**src/rtl/resp_gen_2.sv**
```systemverilog
// Responder side of the round-2 key confirmation: captures the initiator nonce,
// waits for the shared key, returns c_2 = r_1 ^ k with a done strobe held DONE_HOLD cycles.
module resp_gen_2 #(
  parameter int WIDTH       = 64,
  parameter int TIMEOUT_CYC = 255,
  parameter int DONE_HOLD   = 2
) (
  input  logic             clk,
  input  logic             rst,
  input  logic [WIDTH-1:0] r_1_i,
  input  logic             r_1_valid_i,
  output logic             r_1_ready_o,
  input  logic [WIDTH-1:0] k_i,
  input  logic             key_valid_i,
  output logic [WIDTH-1:0] c_2_o,
  output logic             done_o,
  output logic             busy_o,
  output logic             timeout_o
);

  typedef enum logic [1:0] {IDLE, WAIT_KEY, RESP} state_t;

  localparam logic [15:0] WAIT_LAST = 16'(TIMEOUT_CYC - 1);
  localparam logic [15:0] HOLD_LAST = 16'(DONE_HOLD - 1);

  state_t             state_q, state_d;
  logic [WIDTH-1:0]   nonce_q, nonce_d;
  logic [WIDTH-1:0]   c2_q, c2_d;
  logic               done_q, done_d;
  logic               to_q, to_d;
  logic [15:0]        wcnt_q, wcnt_d;
  logic [15:0]        hcnt_q, hcnt_d;

  always_ff @(posedge clk or negedge rst) begin
    if (!rst) begin
      state_q <= IDLE;
      nonce_q <= '0;
      c2_q    <= '0;
      done_q  <= 1'b0;
      to_q    <= 1'b0;
      wcnt_q  <= '0;
      hcnt_q  <= '0;
    end else begin
      state_q <= state_d;
      nonce_q <= nonce_d;
      c2_q    <= c2_d;
      done_q  <= done_d;
      to_q    <= to_d;
      wcnt_q  <= wcnt_d;
      hcnt_q  <= hcnt_d;
    end
  end

  always_comb begin
    state_d = state_q;
    nonce_d = nonce_q;
    c2_d    = c2_q;
    done_d  = done_q;
    to_d    = 1'b0;
    wcnt_d  = wcnt_q;
    hcnt_d  = hcnt_q;
    case (state_q)
      IDLE: begin
        if (r_1_valid_i) begin
          nonce_d = r_1_i;
          wcnt_d  = '0;
          state_d = WAIT_KEY;
        end
      end
      WAIT_KEY: begin
        // key takes priority over an expiring wait counter
        if (key_valid_i) begin
          c2_d    = nonce_q ^ k_i;
          done_d  = 1'b1;
          hcnt_d  = '0;
          state_d = RESP;
        end else if (wcnt_q == WAIT_LAST) begin
          to_d    = 1'b1;
          nonce_d = '0;
          state_d = IDLE;
        end else begin
          wcnt_d = wcnt_q + 16'd1;
        end
      end
      RESP: begin
        if (hcnt_q == HOLD_LAST) begin
          done_d  = 1'b0;
          c2_d    = '0;
          nonce_d = '0;
          state_d = IDLE;
        end else begin
          hcnt_d = hcnt_q + 16'd1;
        end
      end
      default: state_d = IDLE;
    endcase
  end

  assign r_1_ready_o = (state_q == IDLE);
  assign busy_o      = (state_q != IDLE);
  assign c_2_o       = c2_q;
  assign done_o      = done_q;
  assign timeout_o   = to_q;

endmodule
```
**config.mk**
```make
export PLATFORM = asap7
export DESIGN_NAME = resp_gen_2
export DESIGN_NICKNAME = d
export VERILOG_FILES = /design/src/rtl/resp_gen_2.sv
export SDC_FILE = /design/constraint.sdc
export NUM_CORES = 1
export LEC_CHECK = 0
export BUFFER_PORTS_ARGS = -buffer_cell BUFx2_ASAP7_75t_R
export CAP_MARGIN = 5
export CORE_ASPECT_RATIO = 1.75
export CORE_MARGIN = 2.5
export CORE_UTILIZATION = 40
export CORNER = TC
export CTS_CLUSTER_SIZE = 12
export DETAILED_ROUTE_END_ITERATION = 10
export SLEW_MARGIN = 5
export SYNTH_ARGS = -nofsm -noshare
export SYNTH_HDL_FRONTEND = slang
export SYNTH_SLANG_ARGS = --single-unit
```
**constraint.sdc**
```tcl
# times in ps, capacitances in fF
create_clock -name clk -period 440 [get_ports clk]
set_clock_uncertainty 20 [all_clocks]
set_input_delay 22 -clock clk [delete_from_list [all_inputs] [get_ports clk]]
set_output_delay 22 -clock clk [all_outputs]
set_load 5 [all_outputs]
```
-- Word level (Yosys, flattened, before mapping)
Index checks and enable logic that the tools add are counted.
- add/sub/neg operators: 2
- $mul: 0
- divide/modulo/power cells: 0
- magnitude comparators: 0
- equality and inequality tests: 12
- shift operators: 0
- muxes and demuxes: 25
- bitwise operators: 1
- reduce and logical (&&, ||, !) cells: 10
- operators with widths (operator ; number):
    two-way mux 64 bit ; 5
    case mux 64 bit (3 select lines) ; 1
    case mux 64 bit (2 select lines) ; 1
    two-way mux 16 bit ; 5
    case mux 16 bit (2 select lines) ; 2
    XOR 64 bit ; 1
    adder 16 x 1 -> 16 bit (second input constant) ; 2
    == test 16 x 1 -> 1 bit (second input constant) ; 1
    == test 16 x 8 -> 1 bit (second input constant) ; 1
    != test 2 bit (second input constant) ; 7
    AND reduction 3 bit ; 3
    two-way mux 2 bit ; 4
    case mux 2 bit (3 select lines) ; 1
    nonzero test 2 bit ; 3
    two-way mux 1 bit ; 5
    AND reduction 5 bit ; 1
    AND reduction 4 bit ; 1
    != test 3 bit (second input constant) ; 1
    nonzero test 3 bit ; 1
    == test 2 x 1 -> 1 bit (second input constant) ; 1
    == test 2 bit (second input constant) ; 1
    zero test 2 bit ; 1
    case mux 1 bit (2 select lines) ; 1
- register bits after elaboration: 164
- bits in latches: 0
- RAM bits: 0
- bits in read-only memories: 0
- bits of input ports: 132
- output and inout bits: 68
- word-level logic and storage cells: 57
- memories kept: 0

-- Logic depth before layout (Yosys ltp)
Gate-level depths: netlist (run 1).
- depth in word-level cells: 4
- gate-level depth with buffers: 9
- gate-level depth less buffers: 7

-- Worst setup path before layout (run 1)
No wires, ideal clock.
- kind: reg-to-reg
- start: reg hcnt_q[4]
- end: reg hcnt_q[14]
- library setup time: 18.8 ps
- arrival: 299.9 ps
- data required time: 401.2 ps
- slack: 101.2 ps
- cell stages (with the launch flop): 7
- path buffers: 0
- period minus slack after synthesis: 338.8 ps
- cells stage by stage: DFFASRHQNx1 OR5x1 OR5x1 OR4x1 AO21x2 XOR2x2 AND2x2
- cells in the longest elaborated chain, start to end: 3
- elaborated cells between the ends (all ways): 6
- classes of those cells: add/sub (1); eq/ne (2); mux (2); reduce/logical (1)
- RTL lines (element ; line ; source):
    start, declared ; 32 ; logic [15:0] hcnt_q, hcnt_d;
    start signal, assigned ; 50 ; hcnt_q <= hcnt_d;
    adder 16 x 1 -> 16 bit or == test 16 x 1 -> 1 bit (tied branches) ; 92, 86 ;
    two-way mux 16 bit or != test 2 bit (tied branches) ; - ;
    case mux 16 bit (2 select lines) or AND reduction 3 bit (tied branches) ; - ;
Parallel ways exist; a longest one is shown, timed or not. The select of a mux whose other input is x is not followed.
A chain may end at the register's enable or synchronous reset.

-- Worst setup path after layout (run 1)
- start: reg hcnt_q[9]
- end: reg c2_q[19] (netlist: c_2_o[19])
- cells in the longest elaborated chain, start to end: 3
- RTL lines (element ; line ; source):
    == test 16 x 1 -> 1 bit ; 86 ; if (hcnt_q == HOLD_LAST) begin
    != test 2 bit (no source line) ; - ;
    AND reduction 3 bit (no source line) ; - ;
    end signal, assigned ; 38 ; c2_q <= '0;
    end signal, assigned ; 46 ; c2_q <= c2_d;
    end, declared ; 28 ; logic [WIDTH-1:0] c2_q, c2_d;
No other way between the ends.

==> results.ini, run 1 <==
[cells_and_area]
filler_cell_count = 1603
antennaDiodeCount = 0
layout-drive-gt1-share_pct = 49.57
final_nets = 1735
final_common_cell = BUFx2
syn2layout_area_growth_pct = 51.42
mostFrequentLayoutCells = BUFx2, DFFASRHQNx1, TIEHIx1, INVx1, OAI21x1

[floorplan]
placeableCoreArea_um2 = 298.8
num_io_pins = 200
die-height_um = 28.14
die_w_um = 18.22
floorplan.initialDensity_pct = 40.96
rows = 84
fp.dieArea_um2 = 512.9

[power]
p_int_uw = 1584
p_total_uw = 2606
p_clk_share_pct = 19.4
p_leak_uw = 0.1356
power.share.sequential_pct = 28.0
power_switching_uw = 1022
peakVddDrop_mv = 3.733
sw_frac_of_total_pct = 39.21
combPwrFrac_pct = 52.6
p_per_area_nw_per_um2 = 14060

[place]
place.detailed.hpwl_mm = 2.197
routabilityCongestion = 0.5525
io_buffers = 199

[synth]
ys_warn_count = 1
synth_seq_cells = 164
ys_seq_area_share_pct = 50.79
postSynthCellCount = 823
synthDistinctLibCells = 36
synth.cell_area_um2 = 122.4
syn_area_per_cell_um2 = 0.1487
yosys_most_used_dff = DFFASRHQNx1
postSynth.asyncResetShare_pct = 100.0

[setup_path]
list_of_cells_traversed_by_the_critical_path = AND4x1, AND5x1, AND3x1, BUFx3, OR3x1, OAI21x1, BUFx2
critical_path_depth = 7
critPathKind = flop to flop
worst-path-buf-inv = 2
critical-path-max-stage-delay_ps = 75
critical_path.startpoint_type = flop
critical-path-top-delay-family = simple AND/OR/NAND/NOR gates
worst_r2r_startpoint = hcnt_q[9]$_DFFE_PN0P_
ff2ff_path_depth = 7
critPathCaptureType = flop
slowest_stage = BUFx3
critical_path_required_ps = 489
crit_arrival_ps = 465
ff2ff_setup_slack_ps = 25
worstPathMaxFanout = 65
capture_instance_of_the_worst_register_to_register_path = c_2_o[19]$_DFFE_PN0P_

[global_route]
grt_pass1_vias = 9396
overflow = 0
first_pass_grt_wire_length_mm = 4.960
grt_use_total_pct = 7.615
largest_net_degree_at_the_start_of_global_routing = 68

[route]
remaining_drc_errors = 0
post_drt_wl_per_cell_um = 1.884
detail_route.first_pass.iterations = 4
antenna_violating_nets_post_route = 0
detailroute.via_count = 10438
route.final.wire_length_mm = 3.361
via_per_inst = 5.851
initialDrtViolationCount = 198

[clocking]
cts_max_level = 4
cts_tree = built
path_clk_slew_ps = 14
ctsHoldBuffers = 272
tritoncts.num_buffers = 17
cts_root_buf = BUFx8
worst_skew_pair_latency_ps = 80
cts.sink_count = 164
cts_setup_buffers = 0
maximum_buffer_depth_of_the_clock_tree = 2

[flow_run]
cap_violations = 0

[sta]
hold_violations = 0
grt_setup_unrepaired = no
drv_slew = 0
relSlewSlack_pct = 30.93
timing.final.setup_violations = 0
fmaxAchievable_mhz = 2408
layout_min_cycle_time_ps = 415.2
setup_tns_ps = 0
max_slew.worst_pin.slew_ps = 221.0
fin_crit_sh_pct = 94.37

[hold_path]
whs_path_depth = 6
whs_endpoint = c_2_o[30]$_DFFE_PN0P_
hold_path.class = input port to flop
hold_path.startpoint = k_i[30]

[outcome]
status = finished, final reports clean

cell usage after synthesis (3+ instances only):
library cell	number	area share [%]
OA211x2	9	0.86
NOR2x1	5	0.36
AND2x2	14	1.0
BUFx3	3	0.21
BUFx6f	9	1.1
DFFASRHQNx1	164	51
INVx1	144	5.1
OR2x2	5	0.36
OR5x1	3	0.29
AND3x1	73	5.2
OR3x1	77	5.5
AND4x1	7	0.58
NAND2x1	9	0.64
OA21x2	7	0.58
OR4x1	9	0.75
XOR2x2	71	9.3
OAI21x1	80	7.6
AO21x1	73	5.2
BUFx2	38	2.3
final cells by class:
| type | count | area, µm² | share of cell area [%] |
|---|---|---|---|
| Inverter | 146 | 6.415 | 3.461 |
| Timing Repair Buffer | 649 | 48.06 | 25.93 |
| Clock inverter | 9 | 1.035 | 0.5585 |
| Sequential cell | 164 | 62.17 | 33.54 |
| Tie cell | 164 | 7.173 | 3.870 |
| Tap cell | 168 | 4.899 | 2.643 |
| Multi-Input combinational cell | 461 | 49.32 | 26.61 |
| Clock buffer | 23 | 6.284 | 3.390 |
flip-flops by register name (all words and copies together), names as in the netlist:
| register | count |
|---|---|
| c_2_o | 64 |
| done_o | 1 |
| hcnt_q | 16 |
| nonce_q | 64 |
| state_q | 2 |
| timeout_o | 1 |
| wcnt_q | 16 |
metrics by stage:
step	utilization [%]	hold slack (ps)	instance area [µm²]	cells	setup slack, ps
after CTS	58.03	-47.71	173.4	1620	44.40
after detailed placement	48.91	29.50	146.2	1316	69.92
after global placement	48.91	30.70	146.2	1316	68.60
after floorplan	-	-19.16	129.5	986	101.2
after global routing	62.03	-0.3174	185.4	1784	15.92
final	62.03	1.511	185.4	1784	24.76
power by group through the flow:
stage	registers (µW)	clock network, µW	logic [µW]
floorplan	718	0	948
CTS	730	511	1300
global placement	735	0	1120
global route	741	526	1430
detailed placement	737	0	1120
finish	730	505	1370
tightest hold or removal path: stages:
cell	delay, ps
BUFx2	13
BUFx2	16
BUFx2	17
XOR2x2	21
BUFx2	17
OAI21x1	9
routing by layer:
metal  wire (µm)  GRT usage [%]  share of wire [%]
M2          1172          15.76                 35
M3          1644          15.54                 49
M4           396          2.908                 12
M5           147          2.941                4.4
M6             0              0                  0
M7             0              0                  0
logic make-up (layout without fill, tap and decap cells):
logic type / Yosys count / count (layout) / synth area share [%]
simple gates: 214 / 214 / 15.91
flops: 164 / 164 / 50.79
buf+inv: 197 / 827 / 8.885
xor+xnor: 73 / 73 / 9.564
other cells: 1 / 164 / 0.03573
compound gates: 174 / 174 / 14.82
how the worst max path moves through the flow:
stage                                        end  slack, ps                   from
after floorplan           hcnt_q[14]$_DFFE_PN0P_        101  hcnt_q[4]$_DFFE_PN0P_
after global placement     c_2_o[16]$_DFFE_PN0P_         69  hcnt_q[9]$_DFFE_PN0P_
after detailed placement   c_2_o[21]$_DFFE_PN0P_         70  hcnt_q[9]$_DFFE_PN0P_
after CTS                  c_2_o[26]$_DFFE_PN0P_         44  hcnt_q[9]$_DFFE_PN0P_
after global routing       c_2_o[19]$_DFFE_PN0P_         16  hcnt_q[9]$_DFFE_PN0P_
final                      c_2_o[19]$_DFFE_PN0P_         25  hcnt_q[9]$_DFFE_PN0P_
(Power assumes the default switching activity.)
==> run 2, diff against run 1 <==
CELL_PAD_IN_SITES_DETAIL_PLACEMENT = 1   (was unset)
CELL_PAD_IN_SITES_GLOBAL_PLACEMENT = 2   (was unset)
CORE_ASPECT_RATIO = unset   (was 1.75)
CORE_UTILIZATION = 38   (was 40)
CTS_BUF_LIST = BUFx2_ASAP7_75t_R   (was unset)
PLACE_DENSITY_LB_ADDON = 0.1   (was unset)
==> run 2 against run 1 <==
  * Cell area up 2.3%
  * Clock power down 58%
  * Largest cell class unchanged
  * Largest power group unchanged
  * Die area up 2.7%
  * Wire length up 25%
  * Sequential power about the same
  * Core utilization down 1.6 points
==> results.ini, run 2 (synthesized netlist as in run 1, its figures left out) <==
[floorplan]
num_io_pins = 200  ; unchanged
placeableCoreArea_um2 = 313.7  ; was 298.8 µm²
die-height_um = 22.95  ; was 28.14 µm
die_w_um = 22.95  ; was 18.22 µm
floorplan.initialDensity_pct = 39.02  ; was 40.96%
rows = 65  ; was 84
fp.dieArea_um2 = 526.6  ; was 512.9 µm²

[clocking]
ctsHoldBuffers = 264  ; was 272
cts_root_buf = BUFx2  ; was BUFx8
worst_skew_pair_latency_ps = 89  ; was 80 ps
maximum_buffer_depth_of_the_clock_tree = 2  ; unchanged
cts_tree = built  ; unchanged
cts.sink_count = 164  ; unchanged
tritoncts.num_buffers = 17  ; unchanged
cts_max_level = 4  ; unchanged
cts_setup_buffers = 0  ; unchanged
ctsResizeCount = 0
path_clk_slew_ps = 45  ; was 14 ps

[setup_path]
critPathKind = flop to flop  ; unchanged
slowest_stage = DFFASRHQNx1  ; was BUFx3
critPathCaptureType = flop  ; unchanged
worstPathMaxFanout = 65  ; unchanged
critical-path-top-delay-family = simple AND/OR/NAND/NOR gates  ; unchanged
critical_path_depth = 7  ; unchanged
critical-path-max-stage-delay_ps = 94  ; was 75 ps
critical_path.startpoint_type = flop  ; unchanged
crit_arrival_ps = 491  ; was 465 ps
list_of_cells_traversed_by_the_critical_path = INVx1, AND2x2, AND3x1, BUFx3, OR3x1, OAI21x1, BUFx2  ; was AND4x1, AND5x1, AND3x1, BUFx3, OR3x1, OAI21x1, BUFx2
ff2ff_path_depth = 7  ; unchanged
worst-path-buf-inv = 3  ; was 2
critical_path_required_ps = 492  ; was 489 ps
worst_r2r_startpoint = state_q[1]$_DFFE_PN0P_  ; was hcnt_q[9]$_DFFE_PN0P_
startpoint = state_q[1]$_DFFE_PN0P_  ; was hcnt_q[9]$_DFFE_PN0P_

[sta]
relSlewSlack_pct = 9.643  ; was 30.93%
layout_min_cycle_time_ps = 438.9  ; was 415.2 ps
drv_slew = 0  ; unchanged
fin_crit_sh_pct = 99.74  ; was 94.37%
postLayoutSetupSlackWorst_ps = 1.124  ; was 24.76 ps
hold_violations = 0  ; unchanged
max_slew.worst_pin.slew_ps = 289.1  ; was 221.0 ps
timing.final.setup_violations = 0  ; unchanged
fmaxAchievable_mhz = 2279  ; was 2408 MHz

[place]
placedInstanceArea_um2 = 145.2  ; was 146.2 µm²
io_buffers = 199  ; unchanged
place_inst = 1278  ; was 1316
place.detailed.hpwl_mm = 2.299  ; was 2.197 mm
routabilityCongestion = 0.5388  ; was 0.5525
place_worst_setup_slack_ps = 64.64  ; was 69.92 ps

[hold_path]
hold_path.class = input port to flop  ; unchanged
whs_path_depth = 7  ; was 6
hold_path.startpoint = k_i[14]  ; was k_i[30]

[power]
p_per_area_nw_per_um2 = 13280  ; was 14060 nW/µm²
p_leak_uw = 0.1384  ; was 0.1356 µW
peakVddDrop_mv = 4.735  ; was 3.733 mV

[route]
route.final.wire_length_mm = 4.188  ; was 3.361 mm
initialDrtViolationCount = 169  ; was 198
remaining_drc_errors = 0  ; unchanged
post_drt_wl_per_cell_um = 2.221  ; was 1.884 µm
antenna_violating_nets_post_route = 0  ; unchanged
via_per_inst = 6.140  ; was 5.851
detail_route.first_pass.iterations = 4  ; unchanged
detailroute.via_count = 11580  ; was 10438

[cells_and_area]
final_nets = 1878  ; was 1735
syn2layout_area_growth_pct = 54.94  ; was 51.42%
layout.cells.non_filler = 1886  ; was 1784
filler_cell_count = 2559  ; was 1603
final_design_area_no_fill_um2 = 189.7  ; was 185.4 µm²
mostFrequentLayoutCells = BUFx2, DFFASRHQNx1, TIEHIx1, INVx1, OAI21x1  ; unchanged
final_common_cell = BUFx2  ; unchanged
antennaDiodeCount = 0  ; unchanged
layout-drive-gt1-share_pct = 53.59  ; was 49.57%

[outcome]
status = finished, final reports clean  ; unchanged

[global_route]
first_pass_grt_wire_length_mm = 5.167  ; was 4.960 mm
grt_pass1_vias = 9384  ; was 9396
largest_net_degree_at_the_start_of_global_routing = 69  ; was 68
grt_use_total_pct = 7.679  ; was 7.615%
overflow = 0  ; unchanged

[flow_run]
cap_violations = 0  ; unchanged

==> run 2: area by class of cell <==
class | count | area (µm²) | share of cell area (%)
clock buffers | 18 | 1.312 | 0.6918
clock inverters | 11 | 0.8311 | 0.4382
inverters | 146 | 6.415 | 3.382
multi-input cells | 461 | 49.32 | 26.01
flip-flops and latches | 164 | 62.17 | 32.78
well taps | 130 | 3.791 | 1.999
tie cells | 164 | 7.173 | 3.782
repair buffers | 792 | 58.66 | 30.92
==> run 2: routing by layer <==
metal  vias to the layer above  part of all wire (%)  routed length [µm]  global-route usage, %
M7                           -                     0                   0                      0
M6                           0                     0                   0                      0
M5                           0                   5.1                 212                  3.356
M4                         157                   8.7                 364                  2.784
M3                         701                    52                2178                  15.49
M2                        6366                    34                1433                  15.88
M1                        4356                     -                   -                      -
==> run 2: final timing paths <==
| kind | to | slack [ps] |
|---|---|---|
| min in group asynchronous | c_2_o[59]$_DFFE_PN0P_ | 18 |
| min reg2reg | done_o$_DFFE_PN0P_ | 36 |
| max | c_2_o[56]$_DFFE_PN0P_ | 1 |
| max reg2reg | c_2_o[56]$_DFFE_PN0P_ | 1 |
| max in group asynchronous | c_2_o[7]$_DFFE_PN0P_ | 308 |
| min | c_2_o[14]$_DFFE_PN0P_ | 2 |
==> run 2: stage by stage <==
step / hold slack (ps) / util (%) / power (µW) / TNS [ps]
global route: -7.023 / 60.46 / 2611 / -2.920
floorplan: -19.16 / - / 1666 / 0
finish: 1.542 / 60.46 / 2519 / 0
global placement: 36.64 / 46.29 / 1861 / 0
CTS: -66.37 / 53.11 / 2276 / 0
detailed placement: 37.10 / 46.29 / 1871 / 0
==> run 2: worst register-to-register path: stages (launching register included) <==
cell and delay (ps):
DFFASRHQNx1 94, INVx1 29, AND2x2 29, AND3x1 24, BUFx3 42, OR3x1 149
OAI21x1 11, BUFx2 25
==> run 2: where the power goes <==
part | total (µW) | internal, µW | leakage, µW | switching, µW
combinational | 1580 | 785 | 0.110 | 791
clock | 211 | 51.1 | 0.00212 | 160
sequential | 731 | 613 | 0.0264 | 119
==> run 3, diff against run 2 <==
==> constraint.sdc (replaced) <==
# times in ps, capacitances in fF
create_clock -name clk -period 440 [get_ports clk]
set_clock_uncertainty 20 [all_clocks]
set_input_delay 66 -clock clk [delete_from_list [all_inputs] [get_ports clk]]
set_output_delay 66 -clock clk [all_outputs]
set_load 5 [all_outputs]
==> run 3 against run 2 <==
  * Combinational power fell by 27%
  * Wire length shrank 17%
  * Register-to-register slack better by 32 ps
  * Via count shrank 16%
  * Worst hold slack better by 12 ps
  * Die area unchanged
  * Non-clock buffer count down 316
  * Highest routed layer unchanged
  * Clock power about the same
  * Core utilization fell by 7.4 points
  * Power decreased by 17%
  * Fmax grew 7.8%
  * Global-route usage increased by 0.26 points
==> results.ini, run 3 (synthesized netlist as in run 1, its figures left out) <==
[clocking]
path_clk_slew_ps = 43  ; was 45 ps
worst_skew_pair_latency_ps = 88  ; was 89 ps
ctsResizeCount = 0  ; unchanged
cts_setup_buffers = 0  ; unchanged
cts_root_buf = BUFx2  ; unchanged
cts.sink_count = 164  ; unchanged
tritoncts.num_buffers = 17  ; unchanged
cts_max_level = 4  ; unchanged
cts_tree = built  ; unchanged
maximum_buffer_depth_of_the_clock_tree = 2  ; unchanged

[floorplan]
fp.dieArea_um2 = 526.6  ; unchanged
rows = 65  ; unchanged
placeableCoreArea_um2 = 313.7  ; unchanged
floorplan.initialDensity_pct = 39.02  ; unchanged
die_w_um = 22.95  ; unchanged
die-height_um = 22.95  ; unchanged
num_io_pins = 200  ; unchanged

[cells_and_area]
final_nets = 1562  ; was 1878
multiInputGateArea_um2 = 49.32  ; unchanged
sequential_cell_area_um2 = 62.17  ; unchanged
syn2layout_area_growth_pct = 35.99  ; was 54.94%
final_common_cell = BUFx2  ; unchanged
layout.cells.non_filler = 1572  ; was 1886
antennaDiodeCount = 0  ; unchanged
filler_cell_count = 2314  ; was 2559
layout-drive-gt1-share_pct = 43.48  ; was 53.59%
mostFrequentLayoutCells = BUFx2, DFFASRHQNx1, TIEHIx1, INVx1, OAI21x1  ; unchanged

[sta]
timing.final.setup_violations = 0  ; unchanged
grt_setup_unrepaired = no
setup_tns_ps = 0  ; unchanged
fmaxAchievable_mhz = 2456  ; was 2279 MHz
relSlewSlack_pct = 17.62  ; was 9.643%
fin_crit_sh_pct = 92.56  ; was 99.74%
layout_min_cycle_time_ps = 407.2  ; was 438.9 ps
max_slew.worst_pin.slew_ps = 263.6  ; was 289.1 ps
hold_violations = 0  ; unchanged
drv_slew = 0  ; unchanged

[place]
place.detailed.hpwl_mm = 2.302  ; was 2.299 mm
routabilityCongestion = 0.5437  ; was 0.5388
io_buffers = 199  ; unchanged
place_inst = 1278  ; unchanged

[route]
dr_wl_m4_um = 271  ; was 364 µm
via_per_inst = 6.183  ; was 6.140
length_of_routed_wiring_on_m2_mm = 1.302  ; was 1.433 mm
remaining_drc_errors = 0  ; unchanged
total_length_of_routed_m3_wires_mm = 1.722  ; was 2.178 mm
initialDrtViolationCount = 141  ; was 169
antenna_violating_nets_post_route = 0  ; unchanged
post_drt_wl_per_cell_um = 2.215  ; was 2.221 µm
detailroute.via_count = 9720  ; was 11580
route.final.wire_length_mm = 3.482  ; was 4.188 mm
detail_route.first_pass.iterations = 3  ; was 4

[setup_path]
worst_r2r_startpoint = hcnt_q[9]$_DFFE_PN0P_  ; was state_q[1]$_DFFE_PN0P_
worstPathMaxFanout = 65  ; unchanged
critPathKind = flop to flop  ; unchanged
critical_path.startpoint_type = flop  ; unchanged
critPathCaptureType = flop  ; unchanged
startpoint = hcnt_q[9]$_DFFE_PN0P_  ; was state_q[1]$_DFFE_PN0P_
crit_arrival_ps = 464  ; was 491 ps
critical_path_required_ps = 497  ; was 492 ps

[flow_run]
cap_violations = 0  ; unchanged

[power]
p_per_area_nw_per_um2 = 12600  ; was 13280 nW/µm²
p_total_uw = 2097  ; was 2519 µW
p_leak_uw = 0.1121  ; was 0.1384 µW
peakVddDrop_mv = 3.383  ; was 4.735 mV

[outcome]
status = finished, final reports clean  ; unchanged

[global_route]
overflow = 0  ; unchanged
grt_pass1_vias = 9616  ; was 9384
grt_use_total_pct = 7.942  ; was 7.679%
first_pass_grt_wire_length_mm = 5.344  ; was 5.167 mm
largest_net_degree_at_the_start_of_global_routing = 66  ; was 69

[hold_path]
hold_path.class = input port to flop  ; unchanged
hold_path.startpoint = k_i[10]  ; was k_i[14]

==> run 3: path summary, 6_finish.rpt <==
| path | end | slack [ps] | cells after the start |
|---|---|---|---|
| worst max-delay path | c_2_o[59]$_DFFE_PN0P_ | 33 | 6 |
| worst min-delay path | c_2_o[10]$_DFFE_PN0P_ | 13 | 5 |
| worst max register to register | c_2_o[59]$_DFFE_PN0P_ | 33 | 6 |
| worst min register to register | done_o$_DFFE_PN0P_ | 36 | 1 |
| max in group asynchronous | nonce_q[35]$_DFFE_PN0P_ | 232 | 5 |
| min in group asynchronous | c_2_o[53]$_DFFE_PN0P_ | 20 | 4 |
==> run 3: final cells by class <==
class	count	area share [%]
multi-input cells	461	29.63
clock buffers	21	0.9196
tie cells	164	4.309
repair buffers	476	21.23
inverters	146	3.854
clock inverters	10	0.4379
well taps	130	2.277
flip-flops and latches	164	37.34
==> run 3: layer usage <==
layer	up-vias	share of wire, %	global-route usage (%)
M1	3726	-	-
M2	5405	37	16.63
M3	451	49	16.50
M4	138	7.8	2.667
M5	0	5.4	2.815
M6	0	0	0
M7	-	0	0
==> run 3: report_power, final <==
group / internal [µW] / leakage (µW) / switching, µW
combinational: 494 / 0.0835 / 667
clock: 56.3 / 0.00220 / 156
sequential: 612 / 0.0264 / 112
==> run 3: metrics by stage <==
step / instance area (µm²) / hold WS, ps / setup slack [ps] / utilization [%]
global route: 166.5 / 0.1325 / 30.21 / 53.07
CTS: 166.2 / 0.2969 / 51.46 / 52.98
detailed placement: 145.0 / 37.47 / 64.72 / 46.24
floorplan: 129.5 / 24.84 / 101.2 / -
global placement: 145.0 / 38.89 / 65.95 / 46.24
finish: 166.5 / 13.05 / 32.76 / 53.07
==> run 3: repair_timing <==
item,CTS,global route
hold buffers,259,4
endpoints found under the hold margin,189,7
endpoints found under the setup margin,0,0
==> run 3: critical path: stages, from the launching register on <==
cell	delay [ps]
DFFASRHQNx1	82
AND4x1	36
AND5x1	45
AND3x1	37
BUFx3	55
OR3x1	45
OAI21x1	12
